[src/rtl/uart_word_rx_if.sv]
// Word handshake bus between the UART word receiver and whatever consumes its words.
// The producer drives data and valid. The consumer answers with ready.
interface uart_word_rx_if #(
    parameter int WORD_BYTES = 4
);
    logic [8*WORD_BYTES-1:0] word_data;
    logic                    word_valid;
    logic                    word_ready;

    modport master (
        output word_data,
        output word_valid,
        input  word_ready
    );

    modport slave (
        input  word_data,
        input  word_valid,
        output word_ready
    );
endinterface

[src/rtl/uart_word_rx.sv]
// 8N1 UART receiver that packs WORD_BYTES bytes into a little-endian word behind a valid/ready holding register.
// It also reports framing errors, inter-byte timeouts and words dropped by overrun.
module uart_word_rx #(
    parameter int CLKS_PER_BIT = 10417,
    parameter int WORD_BYTES   = 4,
    parameter int TIMEOUT_BITS = 20,
    parameter int SYNC_STAGES  = 2
) (
    input  logic              clk,
    input  logic              rst_n,
    input  logic              uart_in,
    uart_word_rx_if.master    word_if,
    output logic              frame_err,
    output logic              timeout_err,
    output logic              overrun_err
);

    localparam int WORD_W    = 8 * WORD_BYTES;
    localparam int BAUD_W    = $clog2(CLKS_PER_BIT + 1);
    localparam int BIT_W     = $clog2(8 + 1);
    localparam int IDX_W     = $clog2(WORD_BYTES + 1);
    localparam int TMO_LIMIT = TIMEOUT_BITS * CLKS_PER_BIT;
    localparam int TMO_W     = $clog2(TMO_LIMIT + 1);

    localparam logic [BAUD_W-1:0] BAUD_FULL = BAUD_W'(CLKS_PER_BIT);
    localparam logic [BAUD_W-1:0] BAUD_HALF = BAUD_W'(CLKS_PER_BIT / 2);
    localparam logic [BAUD_W-1:0] BAUD_ONE  = BAUD_W'(1);
    localparam logic [BIT_W-1:0]  BIT_LAST  = BIT_W'(7);
    localparam logic [BIT_W-1:0]  BIT_ONE   = BIT_W'(1);
    localparam logic [IDX_W-1:0]  IDX_LAST  = IDX_W'(WORD_BYTES - 1);
    localparam logic [IDX_W-1:0]  IDX_ONE   = IDX_W'(1);
    localparam logic [TMO_W-1:0]  TMO_LAST  = TMO_W'(TMO_LIMIT - 1);
    localparam logic [TMO_W-1:0]  TMO_ONE   = TMO_W'(1);

    typedef enum logic [2:0] {IDLE, START, DATA, STOP, BREAK} state_t;

    logic [SYNC_STAGES-1:0] sync_q;
    logic                   rxs;
    state_t                 state_q, state_d;
    logic [BAUD_W-1:0]      baud_q, baud_d;
    logic [BIT_W-1:0]       bit_q, bit_d;
    logic [7:0]             shift_q, shift_d;
    logic [IDX_W-1:0]       idx_q, idx_d;
    logic [WORD_W-1:0]      asm_q, asm_d;
    logic [TMO_W-1:0]       tmo_q, tmo_d;
    logic [WORD_W-1:0]      data_q, data_d;
    logic                   valid_q, valid_d;
    logic                   frame_q, frame_d;
    logic                   tmo_err_q, tmo_err_d;
    logic                   ovr_q, ovr_d;
    logic                   accept;
    logic                   baud_tick;

    // Synchroniser flops reset to the idle-high line level so reset never looks like a start bit.
    always_ff @(posedge clk or negedge rst_n) begin
        if (!rst_n) begin
            sync_q <= '1;
        end else begin
            sync_q <= {sync_q[SYNC_STAGES-2:0], uart_in};
        end
    end

    assign rxs       = sync_q[SYNC_STAGES-1];
    assign accept    = valid_q && word_if.word_ready;
    assign baud_tick = (baud_q == BAUD_ONE);

    always_ff @(posedge clk or negedge rst_n) begin
        if (!rst_n) begin
            state_q   <= IDLE;
            baud_q    <= '0;
            bit_q     <= '0;
            shift_q   <= '0;
            idx_q     <= '0;
            asm_q     <= '0;
            tmo_q     <= '0;
            data_q    <= '0;
            valid_q   <= 1'b0;
            frame_q   <= 1'b0;
            tmo_err_q <= 1'b0;
            ovr_q     <= 1'b0;
        end else begin
            state_q   <= state_d;
            baud_q    <= baud_d;
            bit_q     <= bit_d;
            shift_q   <= shift_d;
            idx_q     <= idx_d;
            asm_q     <= asm_d;
            tmo_q     <= tmo_d;
            data_q    <= data_d;
            valid_q   <= valid_d;
            frame_q   <= frame_d;
            tmo_err_q <= tmo_err_d;
            ovr_q     <= ovr_d;
        end
    end

    always_comb begin
        state_d   = state_q;
        baud_d    = baud_q;
        bit_d     = bit_q;
        shift_d   = shift_q;
        idx_d     = idx_q;
        asm_d     = asm_q;
        tmo_d     = tmo_q;
        data_d    = data_q;
        valid_d   = valid_q;
        frame_d   = 1'b0;
        tmo_err_d = 1'b0;
        ovr_d     = 1'b0;

        if (accept) begin
            valid_d = 1'b0;
        end

        case (state_q)
            IDLE: begin
                // The timeout only runs while a partial word is waiting for its next byte.
                if (!rxs) begin
                    state_d = START;
                    baud_d  = BAUD_HALF;
                    tmo_d   = '0;
                end else if (idx_q != '0) begin
                    if (tmo_q == TMO_LAST) begin
                        idx_d     = '0;
                        tmo_d     = '0;
                        tmo_err_d = 1'b1;
                    end else begin
                        tmo_d = tmo_q + TMO_ONE;
                    end
                end else begin
                    tmo_d = '0;
                end
            end
            START: begin
                if (baud_tick) begin
                    if (rxs) begin
                        state_d = IDLE;
                    end else begin
                        state_d = DATA;
                        baud_d  = BAUD_FULL;
                        bit_d   = '0;
                    end
                end else begin
                    baud_d = baud_q - BAUD_ONE;
                end
            end
            DATA: begin
                if (baud_tick) begin
                    shift_d = {rxs, shift_q[7:1]};
                    baud_d  = BAUD_FULL;
                    if (bit_q == BIT_LAST) begin
                        state_d = STOP;
                    end else begin
                        bit_d = bit_q + BIT_ONE;
                    end
                end else begin
                    baud_d = baud_q - BAUD_ONE;
                end
            end
            STOP: begin
                if (baud_tick) begin
                    if (rxs) begin
                        asm_d[8*idx_q +: 8] = shift_q;
                        state_d             = IDLE;
                        // A word completing during a same-cycle accept reloads with no valid gap.
                        if (idx_q == IDX_LAST) begin
                            idx_d = '0;
                            if (!valid_q || accept) begin
                                data_d  = asm_d;
                                valid_d = 1'b1;
                            end else begin
                                ovr_d = 1'b1;
                            end
                        end else begin
                            idx_d = idx_q + IDX_ONE;
                        end
                    end else begin
                        frame_d = 1'b1;
                        idx_d   = '0;
                        state_d = BREAK;
                    end
                end else begin
                    baud_d = baud_q - BAUD_ONE;
                end
            end
            BREAK: begin
                if (rxs) begin
                    state_d = IDLE;
                end
            end
            default: begin
                state_d = IDLE;
            end
        endcase
    end

    assign word_if.word_data  = data_q;
    assign word_if.word_valid = valid_q;
    assign frame_err          = frame_q;
    assign timeout_err        = tmo_err_q;
    assign overrun_err        = ovr_q;

endmodule

[src/flat_wrapper.sv]
// flat-port wrapper written by rule: the top's interface ports become plain ports
module uart_word_rx_flat 
#(
    parameter int CLKS_PER_BIT = 10417,
    parameter int WORD_BYTES   = 4,
    parameter int TIMEOUT_BITS = 20,
    parameter int SYNC_STAGES  = 2
)
  (clk, rst_n, uart_in, frame_err, timeout_err, overrun_err, word_if_word_data, word_if_word_valid, word_if_word_ready);
  uart_word_rx_if #(.WORD_BYTES(WORD_BYTES)) word_if_i ();
  input  logic clk;
  input  logic rst_n;
  input  logic uart_in;
  output logic frame_err;
  output logic timeout_err;
  output logic overrun_err;
  output wire logic [$bits(word_if_i.word_data)-1:0] word_if_word_data;
  output wire logic [$bits(word_if_i.word_valid)-1:0] word_if_word_valid;
  input wire logic [$bits(word_if_i.word_ready)-1:0] word_if_word_ready;
  assign word_if_word_data = word_if_i.word_data;
  assign word_if_word_valid = word_if_i.word_valid;
  assign word_if_i.word_ready = word_if_word_ready;
  uart_word_rx #(.CLKS_PER_BIT(CLKS_PER_BIT), .WORD_BYTES(WORD_BYTES), .TIMEOUT_BITS(TIMEOUT_BITS), .SYNC_STAGES(SYNC_STAGES)) u_core (.clk(clk), .rst_n(rst_n), .uart_in(uart_in), .word_if(word_if_i), .frame_err(frame_err), .timeout_err(timeout_err), .overrun_err(overrun_err));
endmodule
[config.mk]
export PLATFORM = ihp-sg13g2
export DESIGN_NAME = uart_word_rx_flat
export DESIGN_NICKNAME = d
export VERILOG_FILES = /design/src/rtl/uart_word_rx_if.sv /design/src/rtl/uart_word_rx.sv /design/src/flat_wrapper.sv
export SDC_FILE = /design/constraint.sdc
export NUM_CORES = 1
export LEC_CHECK = 0
export BUFFER_PORTS_ARGS = -buffer_cell sg13g2_buf_1
export CORE_AREA = 18 18 175 178
export CTS_CLUSTER_DIAMETER = 120
export CTS_CLUSTER_SIZE = 8
export DETAILED_ROUTE_END_ITERATION = 8
export DIE_AREA = 0 0 193 196
export PLACE_DENSITY = 0.54
export SYNTH_ARGS = -nofsm -noshare
export SYNTH_HDL_FRONTEND = slang
export SYNTH_SLANG_ARGS = --single-unit
export TNS_END_PERCENT = 10
[constraint.sdc]
create_clock -name clk -period 2 [get_ports clk]
set_input_delay 0.4 -clock clk [delete_from_list [all_inputs] [get_ports clk]]
set_output_delay 0.4 -clock clk [all_outputs]
set_load 0.1 [all_outputs]
==> results of run 1 <==
[layout make-up]
class | instances | area [sq um]
repair buffers | 97 | 722
multi-input cells | 344 | 3770
clock buffers | 17 | 749
flip-flops and latches | 112 | 5490
inverters | 14 | 76.2
fillers | 1475 | 14000
[worst paths after layout]
path / from / slack [ns] / endpoint / cells after the start
setup reg to reg: u_core.baud_q[1] / 0.40 / u_core.word_if.word_data[3] / 7
hold reg to reg: u_core.sync_q[0] / 0.19 / u_core.sync_q[1] / 0
setup / recovery: u_core.baud_q[1] / 0.40 / u_core.word_if.word_data[3] / 7
max in group asynchronous: rst_n / 0.98 / u_core.word_if.word_data[9] / 4
hold / removal: u_core.sync_q[0] / 0.19 / u_core.sync_q[1] / 0
min in group asynchronous: rst_n / 0.40 / u_core.baud_q[10] / 1
[synthesized netlist by cell type (all sizes together), types with 13 or more instances]
cell and n:
mux2 58, dfrbpq 112, inv 14, o21ai 38
nor2b 16, nor4 13, and2 15, nand2 47
buf 40, a21oi 38, nand2b 15, nor3 13
nand3 14, nor2 28
[power groups by stage]
stage | combinational (W) | sequential, W | clock, W
floorplan | 0.000191 | 0.00325 | 0
global placement | 0.000227 | 0.00327 | 0
detailed placement | 0.000228 | 0.00327 | 0
CTS | 0.000229 | 0.00324 | 0.00184
global route | 0.000254 | 0.00325 | 0.00191
finish | 0.000227 | 0.00325 | 0.00181
[kinds of logic after synthesis]
family | after synthesis
XOR/XNOR | 14
multiplexers | 58
AND/OR/NAND/NOR | 185
buffers and inverters | 54
AO/OA/AOI/OAI | 87
flip-flops | 112
[worst max-delay path: stages, from the launching register on]
cell,delay [ns]
sg13g2_dfrbpq_1,0.20
sg13g2_or4_1,0.29
sg13g2_or2_2,0.16
sg13g2_nor4_1,0.15
sg13g2_nand2_1,0.30
sg13g2_buf_4,0.18
sg13g2_buf_4,0.09
sg13g2_o21ai_1,0.09
[sequential cells by signal, indices dropped and copies added, names as in the netlist]
signal and cells:
u_core.baud_q 14, u_core.overrun_err 1, u_core.state_q 3, u_core.frame_err 1
u_core.word_if.word_data 32, u_core.bit_q 4, u_core.asm_q 24, u_core.sync_q 2
u_core.timeout_err 1, u_core.word_if.word_valid 1, u_core.tmo_q 18, u_core.shift_q 8
u_core.idx_q 3
[stage by stage]
step	worst slack [ns]	cell area, sq um	std cells	hold slack, ns
after detailed placement	0.383	10100	567	0.184
final	0.405	10800	584	0.192
after global routing	0.270	10800	584	0.188
after global placement	0.397	10100	567	0.185
after CTS	0.381	10800	584	0.191
after floorplan	0.595	9700	510	0.184
[routing by layer]
layer   global-route usage  up-vias
Metal1                   -     1985
Metal2               0.140     1692
Metal3              0.0915       43
Metal4            0.000692        2
Metal5                   0        -
==> flow_summary.html, run 1 <==
<table>
<tr><th>Metric</th><th>Value</th></tr>
<tr><th colspan="2">Outcome</th></tr>
<tr><td>Status</td><td>finished, violations left</td></tr>
<tr><td>Violations in the final reports</td><td>max-fanout violations</td></tr>
<tr><th colspan="2">Power and ir drop</th></tr>
<tr><td>Clk network pwr share</td><td>0.342</td></tr>
<tr><td>Combinational power share</td><td>0.043</td></tr>
<tr><td>Leakage power</td><td>936 nW</td></tr>
<tr><td>Cell Int Power</td><td>0.00447 W</td></tr>
<tr><td>Worst voltage drop across the vdd grid</td><td>roughly 3.4 mV</td></tr>
<tr><td>Power share of the sequential group</td><td>0.615</td></tr>
<tr><td>Switching Fraction</td><td>0.152</td></tr>
<tr><td>Net switching component of the power</td><td>~0.0008 W</td></tr>
<tr><td>Total power</td><td>~0.0053 W</td></tr>
<tr><td>Power density cells</td><td>around 490 mW/mm^2</td></tr>
<tr><th colspan="2">Finish</th></tr>
<tr><td>Commonest cells after routing, fill and taps aside</td><td>sg13g2_dfrbpq_1, sg13g2_buf_1, sg13g2_mux2_1</td></tr>
<tr><td>Most common library cell in the layout ignoring fill and taps</td><td>sg13g2_dfrbpq_1</td></tr>
<tr><td>ANT cells</td><td>0</td></tr>
<tr><td>Synth-to-Final Area Change</td><td>11.4%</td></tr>
<tr><td>Net count, final</td><td>590</td></tr>
<tr><td>Final design utilization</td><td>0.435</td></tr>
<tr><td>Proportion of layout cells with a drive suffix above 1</td><td>0.0514</td></tr>
<tr><th colspan="2">Die</th></tr>
<tr><td>I/O pin cnt</td><td>40</td></tr>
<tr><td>Chip height</td><td>196 microns</td></tr>
<tr><td>Die ar.</td><td>around 0.038 sq mm</td></tr>
<tr><td>Standard-cell rows</td><td>42</td></tr>
<tr><td>Starting Density</td><td>0.390</td></tr>
<tr><td>Die width</td><td>193 microns</td></tr>
<tr><td>Tapcell Cnt</td><td>0</td></tr>
<tr><td>Core region area</td><td>~0.025 sq mm</td></tr>
<tr><th colspan="2">Place</th></tr>
<tr><td>Half-perimeter wire length of the detailed placement result</td><td>11700 microns</td></tr>
<tr><td>PortBufs</td><td>39</td></tr>
<tr><td>Gpl congestion</td><td>around 0.45</td></tr>
<tr><th colspan="2">Clock network</th></tr>
<tr><td>Count of hold-fix buffers inserted at cts</td><td>0</td></tr>
<tr><td>CTS tree</td><td>done</td></tr>
<tr><td>Post-CTS setup buffer count</td><td>0</td></tr>
<tr><td>Count of cells resized by post-cts repair</td><td>0</td></tr>
<tr><td>Clock-pin transition on the worst setup and hold timing paths</td><td>0.03 ns</td></tr>
<tr><td>Root cell of the clock tree</td><td>sg13g2_buf_8</td></tr>
<tr><td>Clock latency at the later pin of the worst-skew pair</td><td>a little under 0.3 ns</td></tr>
<tr><td>CTS Buf Count</td><td>17</td></tr>
<tr><td>Clock sink count</td><td>about 110</td></tr>
<tr><td>Clock buffer depth</td><td>2</td></tr>
<tr><td>H-tree depth</td><td>4</td></tr>
<tr><th colspan="2">Synth</th></tr>
<tr><td>Main combinational cell family by area after synthesis</td><td>simple AND/OR/NAND/NOR gates</td></tr>
<tr><td>Portion of netlist area occupied by mux cells</td><td>0.109</td></tr>
<tr><td>Mean post-synth cell area</td><td>~19 sq um</td></tr>
<tr><td>Complex-gate fraction of the synthesized area</td><td>0.0851</td></tr>
<tr><td>Cell type contributing the most total cell area after synthesis</td><td>sg13g2_dfrbpq_1</td></tr>
<tr><td>Xor and xnor area share after synthesis</td><td>0.0210</td></tr>
<tr><td>Post-synthesis instance area</td><td>a little under 0.01 sq mm</td></tr>
<tr><td>Area share of and/or/nand/nor cells after synthesis</td><td>0.174</td></tr>
<tr><td>Gate count after technology mapping</td><td>approximately 500</td></tr>
<tr><td>Synth Warn #</td><td>1</td></tr>
<tr><td>Cells taking the most area after synthesis</td><td>sg13g2_dfrbpq_1, sg13g2_mux2_1, sg13g2_a21oi_1</td></tr>
<tr><td>Yosys cell types</td><td>34</td></tr>
<tr><td>Flops &amp; latches, synth</td><td>112</td></tr>
<tr><td>Dominant synthesized flop cell</td><td>sg13g2_dfrbpq_1</td></tr>
<tr><td>Syn nets</td><td>around 510</td></tr>
<tr><td>Sequential share of the synthesized area</td><td>0.566</td></tr>
<tr><td>Area share of the leading cell type in the synthesized netlist</td><td>0.566</td></tr>
<tr><th colspan="2">Timing</th></tr>
<tr><td>Transition time at the pin with the least slew margin</td><td>0.433 ns</td></tr>
<tr><td>Setup repair after global routing missed its margin</td><td>no</td></tr>
<tr><td>Number of max-fanout violations in the final report</td><td>1</td></tr>
<tr><td>Post-Route Setup TNS</td><td>0 ns</td></tr>
<tr><td>Maximum achievable frequency</td><td>627 MHz</td></tr>
<tr><td>Share of the clock period used by the worst path after layout</td><td>0.798</td></tr>
<tr><td>Final setup skew</td><td>~0.0025 ns</td></tr>
<tr><td>Pins over their slew limit</td><td>0</td></tr>
<tr><td>Shortest period the worst path allows</td><td>~1.6 ns</td></tr>
<tr><td>Setup-violating endpoint count in the final report</td><td>0</td></tr>
<tr><td>Relative slew slack</td><td>0.827</td></tr>
<tr><td>Final Hold Violating Endpoints</td><td>0</td></tr>
<tr><th colspan="2">Global route</th></tr>
<tr><td>Total congestion overflow</td><td>0</td></tr>
<tr><td>Largest net degree at the start of global routing</td><td>17</td></tr>
<tr><td>Antenna violations before repair</td><td>0</td></tr>
<tr><td>Total routing resource utilization after global routing</td><td>0.0568</td></tr>
<tr><td>Global-route wire length before repair</td><td>between 20000 and 30000 microns</td></tr>
<tr><td>Via count of the first global-routing pass</td><td>roughly 4000</td></tr>
<tr><th colspan="2">Detailed routing</th></tr>
<tr><td>Antenna Nets Post-Route</td><td>0</td></tr>
<tr><td>Vias after detailed routing</td><td>roughly 3700</td></tr>
<tr><td>Total length of routed wires</td><td>about 15000 microns</td></tr>
<tr><td>Routed Metal2 length</td><td>8410 microns</td></tr>
<tr><td>Top routing layer in use</td><td>Metal5</td></tr>
<tr><td>Number of DRC markers after the initial detailed-route iteration</td><td>128</td></tr>
<tr><td>Pre-Repair DR Iteration Count</td><td>4</td></tr>
<tr><td>Metal4 Routed Length</td><td>208 microns</td></tr>
<tr><td>Average wire length per cell after detail routing</td><td>roughly 27 microns</td></tr>
<tr><td>Remaining design rule violation count</td><td>0</td></tr>
<tr><td>Amount of wire on Metal3 after detailed routing</td><td>between 6000 and 7000 microns</td></tr>
<tr><td>Detailed-route vias per instance</td><td>approximately 6.4</td></tr>
<tr><th colspan="2">Critical path</th></tr>
<tr><td>Critical path data arrival time</td><td>1.76 ns</td></tr>
<tr><td>Element type at the critical path end</td><td>register</td></tr>
<tr><td>Startpoint class of the critical path</td><td>register</td></tr>
<tr><td>Critical path class</td><td>reg2reg</td></tr>
<tr><td>Required time of the critical path</td><td>between 2 and 2.5 ns</td></tr>
<tr><td>Maximum fanout along the worst path</td><td>8</td></tr>
<tr><th colspan="2">Hold path</th></tr>
<tr><td>Path class of the lowest-slack min-delay path</td><td>reg2reg</td></tr>
<tr><th colspan="2">Flow run</th></tr>
<tr><td>Maxcap violations</td><td>0</td></tr>
</table>
Note: power is estimated with default switching activity, not from simulation.
==> run 2, diff against run 1 <==
- clock period: 2 -> 1.7 ns (I/O delays scaled with it)
==> run 2 against run 1 <==
Effect of this change:
- the run still ends with max-fanout violations unresolved
- critical path depth is 2 higher
- worst hold slack worse by 0.039 ns
- via count is the same
- global-route usage about the same
- power is 18% higher
- sequential power is 18% higher
- fmax grew 2.1%
- setup slack got worse by 0.27 ns
- clock skew is 0.0025 ns higher
- critical endpoint is now u_core.word_if.word_data[2]
- largest power group unchanged
==> flow_summary.html, run 2 (synthesis gave the netlist of run 1 again) <==
<table>
<tr><th>Metric</th><th>Value</th></tr>
<tr><th colspan="2">Clock network</th></tr>
<tr><td>CTS Buf Count</td><td>17 (unchanged)</td></tr>
<tr><td>Post-CTS setup buffer count</td><td>0 (unchanged)</td></tr>
<tr><td>CTS tree</td><td>done (unchanged)</td></tr>
<tr><td>Count of cells resized by post-cts repair</td><td>0 (unchanged)</td></tr>
<tr><td>H-tree depth</td><td>4 (unchanged)</td></tr>
<tr><td>Count of hold-fix buffers inserted at cts</td><td>0 (unchanged)</td></tr>
<tr><td>Root cell of the clock tree</td><td>sg13g2_buf_8 (unchanged)</td></tr>
<tr><td>Clock latency at the later pin of the worst-skew pair</td><td>0.30 ns (was 0.29 ns)</td></tr>
<tr><td>Clock-pin transition on the worst setup and hold timing paths</td><td>0.03 ns (about the same)</td></tr>
<tr><td>Clock sink count</td><td>112 (unchanged)</td></tr>
<tr><td>Clock buffer depth</td><td>2 (unchanged)</td></tr>
<tr><th colspan="2">Place</th></tr>
<tr><td>Half-perimeter wire length of the detailed placement result</td><td>11700 microns (about the same)</td></tr>
<tr><td>PortBufs</td><td>39 (unchanged)</td></tr>
<tr><td>Gpl congestion</td><td>0.453 (was 0.445)</td></tr>
<tr><td>Post-Place Cell Area</td><td>0.0101 sq mm (about the same)</td></tr>
<tr><td>Setup slack after placement</td><td>0.121 ns (was 0.383 ns)</td></tr>
<tr><th colspan="2">Timing</th></tr>
<tr><td>Transition time at the pin with the least slew margin</td><td>0.430 ns (was 0.433 ns)</td></tr>
<tr><td>Final Hold Violating Endpoints</td><td>0 (unchanged)</td></tr>
<tr><td>Worst setup margin</td><td>0.138 ns (was 0.405 ns)</td></tr>
<tr><td>Pins over their slew limit</td><td>0 (unchanged)</td></tr>
<tr><td>Relative slew slack</td><td>0.829 (was 0.827)</td></tr>
<tr><td>Setup repair after global routing missed its margin</td><td>no (unchanged)</td></tr>
<tr><td>Maximum achievable frequency</td><td>640 MHz (was 627 MHz)</td></tr>
<tr><td>Share of the clock period used by the worst path after layout</td><td>0.919 (was 0.798)</td></tr>
<tr><td>Post-Route Setup TNS</td><td>0 ns (unchanged)</td></tr>
<tr><td>Setup-violating endpoint count in the final report</td><td>0 (unchanged)</td></tr>
<tr><td>Shortest period the worst path allows</td><td>1.56 ns (was 1.60 ns)</td></tr>
<tr><td>Final setup skew</td><td>0.00500 ns (was 0.00254 ns)</td></tr>
<tr><td>Number of max-fanout violations in the final report</td><td>1 (unchanged)</td></tr>
<tr><th colspan="2">Detailed routing</th></tr>
<tr><td>Number of DRC markers after the initial detailed-route iteration</td><td>122 (was 128)</td></tr>
<tr><td>Pre-Repair DR Iteration Count</td><td>4 (unchanged)</td></tr>
<tr><td>Vias after detailed routing</td><td>3722 (unchanged)</td></tr>
<tr><td>Remaining design rule violation count</td><td>0 (unchanged)</td></tr>
<tr><td>Average wire length per cell after detail routing</td><td>26.0 microns (was 26.5 microns)</td></tr>
<tr><td>Detailed-route vias per instance</td><td>6.32 (was 6.37)</td></tr>
<tr><td>Antenna Nets Post-Route</td><td>0 (unchanged)</td></tr>
<tr><td>Total length of routed wires</td><td>15300 microns (was 15500 microns)</td></tr>
<tr><th colspan="2">Global route</th></tr>
<tr><td>Global-route wire length before repair</td><td>25000 microns (was 25200 microns)</td></tr>
<tr><td>Total congestion overflow</td><td>0 (unchanged)</td></tr>
<tr><td>Via count of the first global-routing pass</td><td>4036 (was 3976)</td></tr>
<tr><td>Largest net degree at the start of global routing</td><td>17 (unchanged)</td></tr>
<tr><td>Antenna violations before repair</td><td>0 (unchanged)</td></tr>
<tr><td>Total routing resource utilization after global routing</td><td>0.0565 (was 0.0568)</td></tr>
<tr><th colspan="2">Finish</th></tr>
<tr><td>Net count, final</td><td>595 (was 590)</td></tr>
<tr><td>Max FFs per register</td><td>32 (unchanged)</td></tr>
<tr><td>Commonest cells after routing, fill and taps aside</td><td>sg13g2_dfrbpq_1, sg13g2_buf_1, sg13g2_mux2_1 (unchanged)</td></tr>
<tr><td>Proportion of layout cells with a drive suffix above 1</td><td>0.0560 (was 0.0514)</td></tr>
<tr><td>Area of all placed cells without fillers</td><td>0.0108 sq mm (about the same)</td></tr>
<tr><td>ANT cells</td><td>0 (unchanged)</td></tr>
<tr><td>Synth-to-Final Area Change</td><td>11.9% (was 11.4%)</td></tr>
<tr><td>Most common library cell in the layout ignoring fill and taps</td><td>sg13g2_dfrbpq_1 (unchanged)</td></tr>
<tr><th colspan="2">Die</th></tr>
<tr><td>Chip height</td><td>196 microns (unchanged)</td></tr>
<tr><td>Core region area</td><td>0.0248 sq mm (unchanged)</td></tr>
<tr><td>Tapcell Cnt</td><td>0 (unchanged)</td></tr>
<tr><td>Die ar.</td><td>0.0378 sq mm (unchanged)</td></tr>
<tr><td>Starting Density</td><td>0.390 (unchanged)</td></tr>
<tr><td>Standard-cell rows</td><td>42 (unchanged)</td></tr>
<tr><td>Die width</td><td>193 microns (unchanged)</td></tr>
<tr><td>I/O pin cnt</td><td>40 (unchanged)</td></tr>
<tr><th colspan="2">Flow run</th></tr>
<tr><td>Maxcap violations</td><td>0 (unchanged)</td></tr>
<tr><th colspan="2">Critical path</th></tr>
<tr><td>Critical path class</td><td>reg2reg (unchanged)</td></tr>
<tr><td>Critical path data arrival time</td><td>1.74 ns (was 1.76 ns)</td></tr>
<tr><td>Maximum fanout along the worst path</td><td>7 (was 8)</td></tr>
<tr><td>Startpoint class of the critical path</td><td>register (unchanged)</td></tr>
<tr><td>Required time of the critical path</td><td>1.88 ns (was 2.16 ns)</td></tr>
<tr><td>Element type at the critical path end</td><td>register (unchanged)</td></tr>
<tr><th colspan="2">Power and ir drop</th></tr>
<tr><td>Power density cells</td><td>573 mW/mm^2 (was 489 mW/mm^2)</td></tr>
<tr><td>Worst voltage drop across the vdd grid</td><td>12.7 mV (was 3.45 mV)</td></tr>
<tr><td>Total power</td><td>0.00621 W (was 0.00528 W)</td></tr>
<tr><td>Leakage power</td><td>932 nW (was 936 nW)</td></tr>
<tr><th colspan="2">Hold path</th></tr>
<tr><td>Path class of the lowest-slack min-delay path</td><td>in2reg (was reg2reg)</td></tr>
<tr><th colspan="2">Outcome</th></tr>
<tr><td>Status</td><td>finished, violations left (unchanged)</td></tr>
<tr><td>Violations in the final reports</td><td>max-fanout violations (unchanged)</td></tr>
</table>
-- run 2: cell types whose count changed in the layout (fill, tap and decap cells not counted), sizes merged --
cell / before / now
buf: 114 / 119
-- run 2: layer usage --
metal / GRT usage / vias to the layer above / wire length, microns
Metal1: - / 1991 / -
Metal2: 0.133 / 1688 / 8010
Metal3: 0.0936 / 43 / 7000
Metal4: 0.00288 / 0 / 292
Metal5: 0 / - / 0
-- run 2: final cells by class --
class,count,area [sq um]
Multi-Input combinational cell,344,3770
Timing Repair Buffer,102,764
Clock buffer,17,749
Inverter,14,76.2
Fill cell,1468,14000
Sequential cell,112,5490
-- run 2: worst max-delay path: stages, from the launching register on --
cell	delay, ns
sg13g2_dfrbpq_1	0.20
sg13g2_or4_1	0.30
sg13g2_or2_2	0.17
sg13g2_nor4_1	0.22
sg13g2_nand2_1	0.10
sg13g2_buf_4	0.11
sg13g2_buf_1	0.12
sg13g2_buf_1	0.12
sg13g2_nand2_1	0.05
sg13g2_o21ai_1	0.05
-- run 2: final timing paths --
| kind | cells after the start | to | slack (ns) | start |
|---|---|---|---|---|
| max in group asynchronous | 3 | u_core.word_if.word_data[17] | 0.82 | rst_n |
| min in group asynchronous | 2 | u_core.asm_q[12] | 0.51 | rst_n |
| min reg2reg | 0 | u_core.sync_q[1] | 0.19 | u_core.sync_q[0] |
| max | 9 | u_core.word_if.word_data[2] | 0.14 | u_core.baud_q[1] |
| min | 2 | u_core.sync_q[0] | 0.15 | uart_in |
| max reg2reg | 9 | u_core.word_if.word_data[2] | 0.14 | u_core.baud_q[1] |
-- run 2: report_power, final --
group | internal [W] | switching, W | total [W]
combinational | 0.000123 | 0.000145 | 0.000269
sequential | 0.00374 | 0.0000827 | 0.00382
clock | 0.00141 | 0.000716 | 0.00212
-- run 2: through the flow --
step | hold WS, ns | std cells | util
floorplan | 0.184 | 510 | -
global placement | 0.186 | 572 | 0.406
detailed placement | 0.184 | 572 | 0.406
CTS | 0.141 | 589 | 0.437
global route | 0.144 | 589 | 0.437
finish | 0.153 | 589 | 0.437
==> run 3, diff against run 2 <==
- CORE_AREA: 18 18 175 178 -> 18 18 168 186
- DIE_AREA: 0 0 193 196 -> 0 0 186 204
==> run 3 against run 2 <==
Effect of this change:
- via count fell by 0.35%
- first-iteration DRC count is 27% higher
- flip-flop and latch count is the same
- sequential power about the same
- the run still ends with max-fanout violations unresolved
- combinational power rose by 3%
- highest routed layer unchanged
- power hardly changed
- final cell count stayed put
- sequential share of layout area decreased by 0.084 points
==> flow_summary.html, run 3 (synthesis gave the netlist of run 1 again) <==
<table>
<tr><th>Metric</th><th>Value</th></tr>
<tr><th colspan="2">Finish</th></tr>
<tr><td>Multi-input logic area</td><td>0.00377 sq mm (unchanged)</td></tr>
<tr><td>Count of non-filler cells in the finished layout</td><td>589 (unchanged)</td></tr>
<tr><td>ANT cells</td><td>0 (unchanged)</td></tr>
<tr><td>Area of all sequential standard cells</td><td>0.00549 sq mm (unchanged)</td></tr>
<tr><td>Max FFs per register</td><td>32 (unchanged)</td></tr>
<tr><td># fillers</td><td>1467 (was 1468)</td></tr>
<tr><td>Area of all placed cells without fillers</td><td>0.0109 sq mm (was 0.0108 sq mm)</td></tr>
<tr><td>Synth-to-Final Area Change</td><td>12.1% (was 11.9%)</td></tr>
<tr><td>Commonest cells after routing, fill and taps aside</td><td>sg13g2_dfrbpq_1, sg13g2_buf_1, sg13g2_mux2_1 (unchanged)</td></tr>
<tr><td>Most common library cell in the layout ignoring fill and taps</td><td>sg13g2_dfrbpq_1 (unchanged)</td></tr>
<tr><td>Proportion of layout cells with a drive suffix above 1</td><td>0.0645 (was 0.0560)</td></tr>
<tr><td>Net count, final</td><td>595 (unchanged)</td></tr>
<tr><th colspan="2">Detailed routing</th></tr>
<tr><td>Pre-Repair DR Iteration Count</td><td>4 (unchanged)</td></tr>
<tr><td>Routed Metal2 length</td><td>8660 microns (was 8010 microns)</td></tr>
<tr><td>Vias after detailed routing</td><td>3709 (was 3722)</td></tr>
<tr><td>Remaining design rule violation count</td><td>0 (unchanged)</td></tr>
<tr><td>Detailed-route vias per instance</td><td>6.30 (was 6.32)</td></tr>
<tr><td>Metal4 Routed Length</td><td>146 microns (was 292 microns)</td></tr>
<tr><td>Total length of routed wires</td><td>15600 microns (was 15300 microns)</td></tr>
<tr><td>Antenna Nets Post-Route</td><td>0 (unchanged)</td></tr>
<tr><td>Number of DRC markers after the initial detailed-route iteration</td><td>155 (was 122)</td></tr>
<tr><td>Amount of wire on Metal3 after detailed routing</td><td>6820 microns (was 7000 microns)</td></tr>
<tr><td>Average wire length per cell after detail routing</td><td>26.5 microns (was 26.0 microns)</td></tr>
<tr><th colspan="2">Clock network</th></tr>
<tr><td>Clock latency at the later pin of the worst-skew pair</td><td>0.30 ns (about the same)</td></tr>
<tr><td>CTS tree</td><td>done (unchanged)</td></tr>
<tr><td>Root cell of the clock tree</td><td>sg13g2_buf_8 (unchanged)</td></tr>
<tr><td>Clock sink count</td><td>112 (unchanged)</td></tr>
<tr><td>CTS Buf Count</td><td>17 (unchanged)</td></tr>
<tr><td>H-tree depth</td><td>4 (unchanged)</td></tr>
<tr><td>Post-CTS setup buffer count</td><td>0 (unchanged)</td></tr>
<tr><td>Clock-pin transition on the worst setup and hold timing paths</td><td>0.03 ns (about the same)</td></tr>
<tr><td>Clock buffer depth</td><td>2 (unchanged)</td></tr>
<tr><th colspan="2">Critical path</th></tr>
<tr><td>Maximum fanout along the worst path</td><td>8 (was 7)</td></tr>
<tr><td>Startpoint class of the critical path</td><td>register (unchanged)</td></tr>
<tr><td>Slowest cell on the critical path</td><td>sg13g2_or4_1 (unchanged)</td></tr>
<tr><td>Required time of the critical path</td><td>1.88 ns (about the same)</td></tr>
<tr><td>Crit-path max cell delay</td><td>0.29 ns (was 0.30 ns)</td></tr>
<tr><td>Critical path class</td><td>reg2reg (unchanged)</td></tr>
<tr><td>Element type at the critical path end</td><td>register (unchanged)</td></tr>
<tr><td>Critical path data arrival time</td><td>1.71 ns (was 1.74 ns)</td></tr>
<tr><td>CP cell instances</td><td>or4_1, nor4_2, nand2_2, nor3_1, buf_1, mux2_1 (was or4_1, or2_2, nor4_1, nand2_1, buf_4, buf_1, buf_1, nand2_1, o21ai_1)</td></tr>
<tr><th colspan="2">Place</th></tr>
<tr><td>Half-perimeter wire length of the detailed placement result</td><td>11800 microns (was 11700 microns)</td></tr>
<tr><td>Gpl congestion</td><td>0.450 (was 0.453)</td></tr>
<tr><td>Placed Cells</td><td>572 (unchanged)</td></tr>
<tr><td>Setup slack after placement</td><td>0.121 ns (about the same)</td></tr>
<tr><td>Post-Place Cell Area</td><td>0.0101 sq mm (about the same)</td></tr>
<tr><td>PortBufs</td><td>39 (unchanged)</td></tr>
<tr><th colspan="2">Power and ir drop</th></tr>
<tr><td>Power share of the sequential group</td><td>0.614 (was 0.615)</td></tr>
<tr><td>Cell Int Power</td><td>0.00527 W (about the same)</td></tr>
<tr><td>Power density cells</td><td>572 mW/mm^2 (was 573 mW/mm^2)</td></tr>
<tr><td>Net switching component of the power</td><td>0.000945 W (was 0.000944 W)</td></tr>
<tr><td>Switching Fraction</td><td>0.152 (about the same)</td></tr>
<tr><td>Worst voltage drop across the vdd grid</td><td>20.4 mV (was 12.7 mV)</td></tr>
<tr><td>Combinational power share</td><td>0.045 (was 0.043)</td></tr>
<tr><td>Clk network pwr share</td><td>0.341 (was 0.342)</td></tr>
<tr><td>Leakage power</td><td>940 nW (was 932 nW)</td></tr>
<tr><th colspan="2">Die</th></tr>
<tr><td>Chip height</td><td>204 microns (was 196 microns)</td></tr>
<tr><td>I/O pin cnt</td><td>40 (unchanged)</td></tr>
<tr><td>Tapcell Cnt</td><td>0 (unchanged)</td></tr>
<tr><td>Starting Density</td><td>0.389 (was 0.390)</td></tr>
<tr><td>Standard-cell rows</td><td>44 (was 42)</td></tr>
<tr><td>Die ar.</td><td>0.0379 sq mm (was 0.0378 sq mm)</td></tr>
<tr><td>Die width</td><td>186 microns (was 193 microns)</td></tr>
<tr><td>Core region area</td><td>0.0249 sq mm (was 0.0248 sq mm)</td></tr>
<tr><th colspan="2">Timing</th></tr>
<tr><td>Relative slew slack</td><td>0.829 (about the same)</td></tr>
<tr><td>Post-Route Setup TNS</td><td>0 ns (unchanged)</td></tr>
<tr><td>Shortest period the worst path allows</td><td>1.53 ns (was 1.56 ns)</td></tr>
<tr><td>Number of max-fanout violations in the final report</td><td>1 (unchanged)</td></tr>
<tr><td>Maximum achievable frequency</td><td>653 MHz (was 640 MHz)</td></tr>
<tr><td>Transition time at the pin with the least slew margin</td><td>0.429 ns (was 0.430 ns)</td></tr>
<tr><td>Worst setup margin</td><td>0.170 ns (was 0.138 ns)</td></tr>
<tr><td>Setup repair after global routing missed its margin</td><td>no (unchanged)</td></tr>
<tr><td>Pins over their slew limit</td><td>0 (unchanged)</td></tr>
<tr><td>Final-layout worst hold slack</td><td>0.148 ns (was 0.153 ns)</td></tr>
<tr><td>Setup-violating endpoint count in the final report</td><td>0 (unchanged)</td></tr>
<tr><td>Final Hold Violating Endpoints</td><td>0 (unchanged)</td></tr>
<tr><td>Share of the clock period used by the worst path after layout</td><td>0.900 (was 0.919)</td></tr>
<tr><td>Final setup skew</td><td>0.00542 ns (was 0.00500 ns)</td></tr>
<tr><th colspan="2">Global route</th></tr>
<tr><td>Antenna violations before repair</td><td>0 (unchanged)</td></tr>
<tr><td>Global-route wire length before repair</td><td>25200 microns (was 25000 microns)</td></tr>
<tr><td>Largest net degree at the start of global routing</td><td>17 (unchanged)</td></tr>
<tr><td>Total congestion overflow</td><td>0 (unchanged)</td></tr>
<tr><td>Via count of the first global-routing pass</td><td>3936 (was 4036)</td></tr>
<tr><td>Total routing resource utilization after global routing</td><td>0.0570 (was 0.0565)</td></tr>
<tr><th colspan="2">Flow run</th></tr>
<tr><td>Maxcap violations</td><td>0 (unchanged)</td></tr>
<tr><th colspan="2">Outcome</th></tr>
<tr><td>Status</td><td>finished, violations left (unchanged)</td></tr>
<tr><td>Violations in the final reports</td><td>max-fanout violations (unchanged)</td></tr>
<tr><th colspan="2">Hold path</th></tr>
<tr><td>Path class of the lowest-slack min-delay path</td><td>in2reg (unchanged)</td></tr>
</table>
==> run 3: cell count changes in the layout (fill, tap and decap cells not counted) <==
cell	change
sg13g2_buf_1	-5
sg13g2_buf_2	+5
sg13g2_buf_4	-1
sg13g2_buf_8	+1
==> run 3: power groups by stage <==
stage / Combinational (W) / Sequential, W / Clock (W)
5_1_grt: 0.000309 / 0.00383 / 0.00226
2_1_floorplan: 0.000224 / 0.00382 / 0
4_1_cts: 0.000281 / 0.00381 / 0.00217
6_report: 0.000278 / 0.00382 / 0.00212
3_5_place_dp: 0.000280 / 0.00385 / 0
3_3_place_gp: 0.000275 / 0.00385 / 0
==> run 3: metrics by stage <==
step	total power, W	util
floorplan	0.00404	-
global placement	0.00412	0.406
detailed placement	0.00413	0.406
CTS	0.00626	0.436
global route	0.00639	0.436
finish	0.00622	0.436
==> run 3: worst paths after layout <==
kind,from,end,slack (ns),depth (start not counted)
setup / recovery,u_core.baud_q[1],u_core.asm_q[19],0.17,6
hold / removal,uart_in,u_core.sync_q[0],0.15,2
hold reg to reg,u_core.sync_q[0],u_core.sync_q[1],0.19,0
max in group asynchronous,rst_n,u_core.asm_q[15],0.86,3
min in group asynchronous,rst_n,u_core.asm_q[3],0.39,1
setup reg to reg,u_core.baud_q[1],u_core.asm_q[19],0.17,6
==> run 3: cell type report <==
type / instances / share of cell area
Sequential cell: 112 / 0.505
Multi-Input combinational cell: 344 / 0.347
Timing Repair Buffer: 102 / 0.0720
Clock buffer: 17 / 0.0690
Inverter: 14 / 0.00701
==> run 3: repair_timing <==
action                                  4_1_cts  5_1_grt
resized for setup                             0        1
endpoints found under the setup margin        0        5
hold buffers                                  0        0
==> run 3: critical path, delay by kind of cell (launching register included) <==
| kind | cells | cell delay (ns) |
|---|---|---|
| flip-flops | 1 | 0.21 |
| AND/OR/NAND/NOR | 4 | 0.75 |
| buffers and inverters | 1 | 0.24 |
| multiplexers | 1 | 0.21 |
==> run 3: metal layers <==
metal,global-route usage,vias to the layer above,share of wire
Metal1,-,1993,-
Metal2,0.142,1688,0.55
Metal3,0.0902,28,0.44
Metal4,0.000808,0,0.0093
Metal5,0,-,0
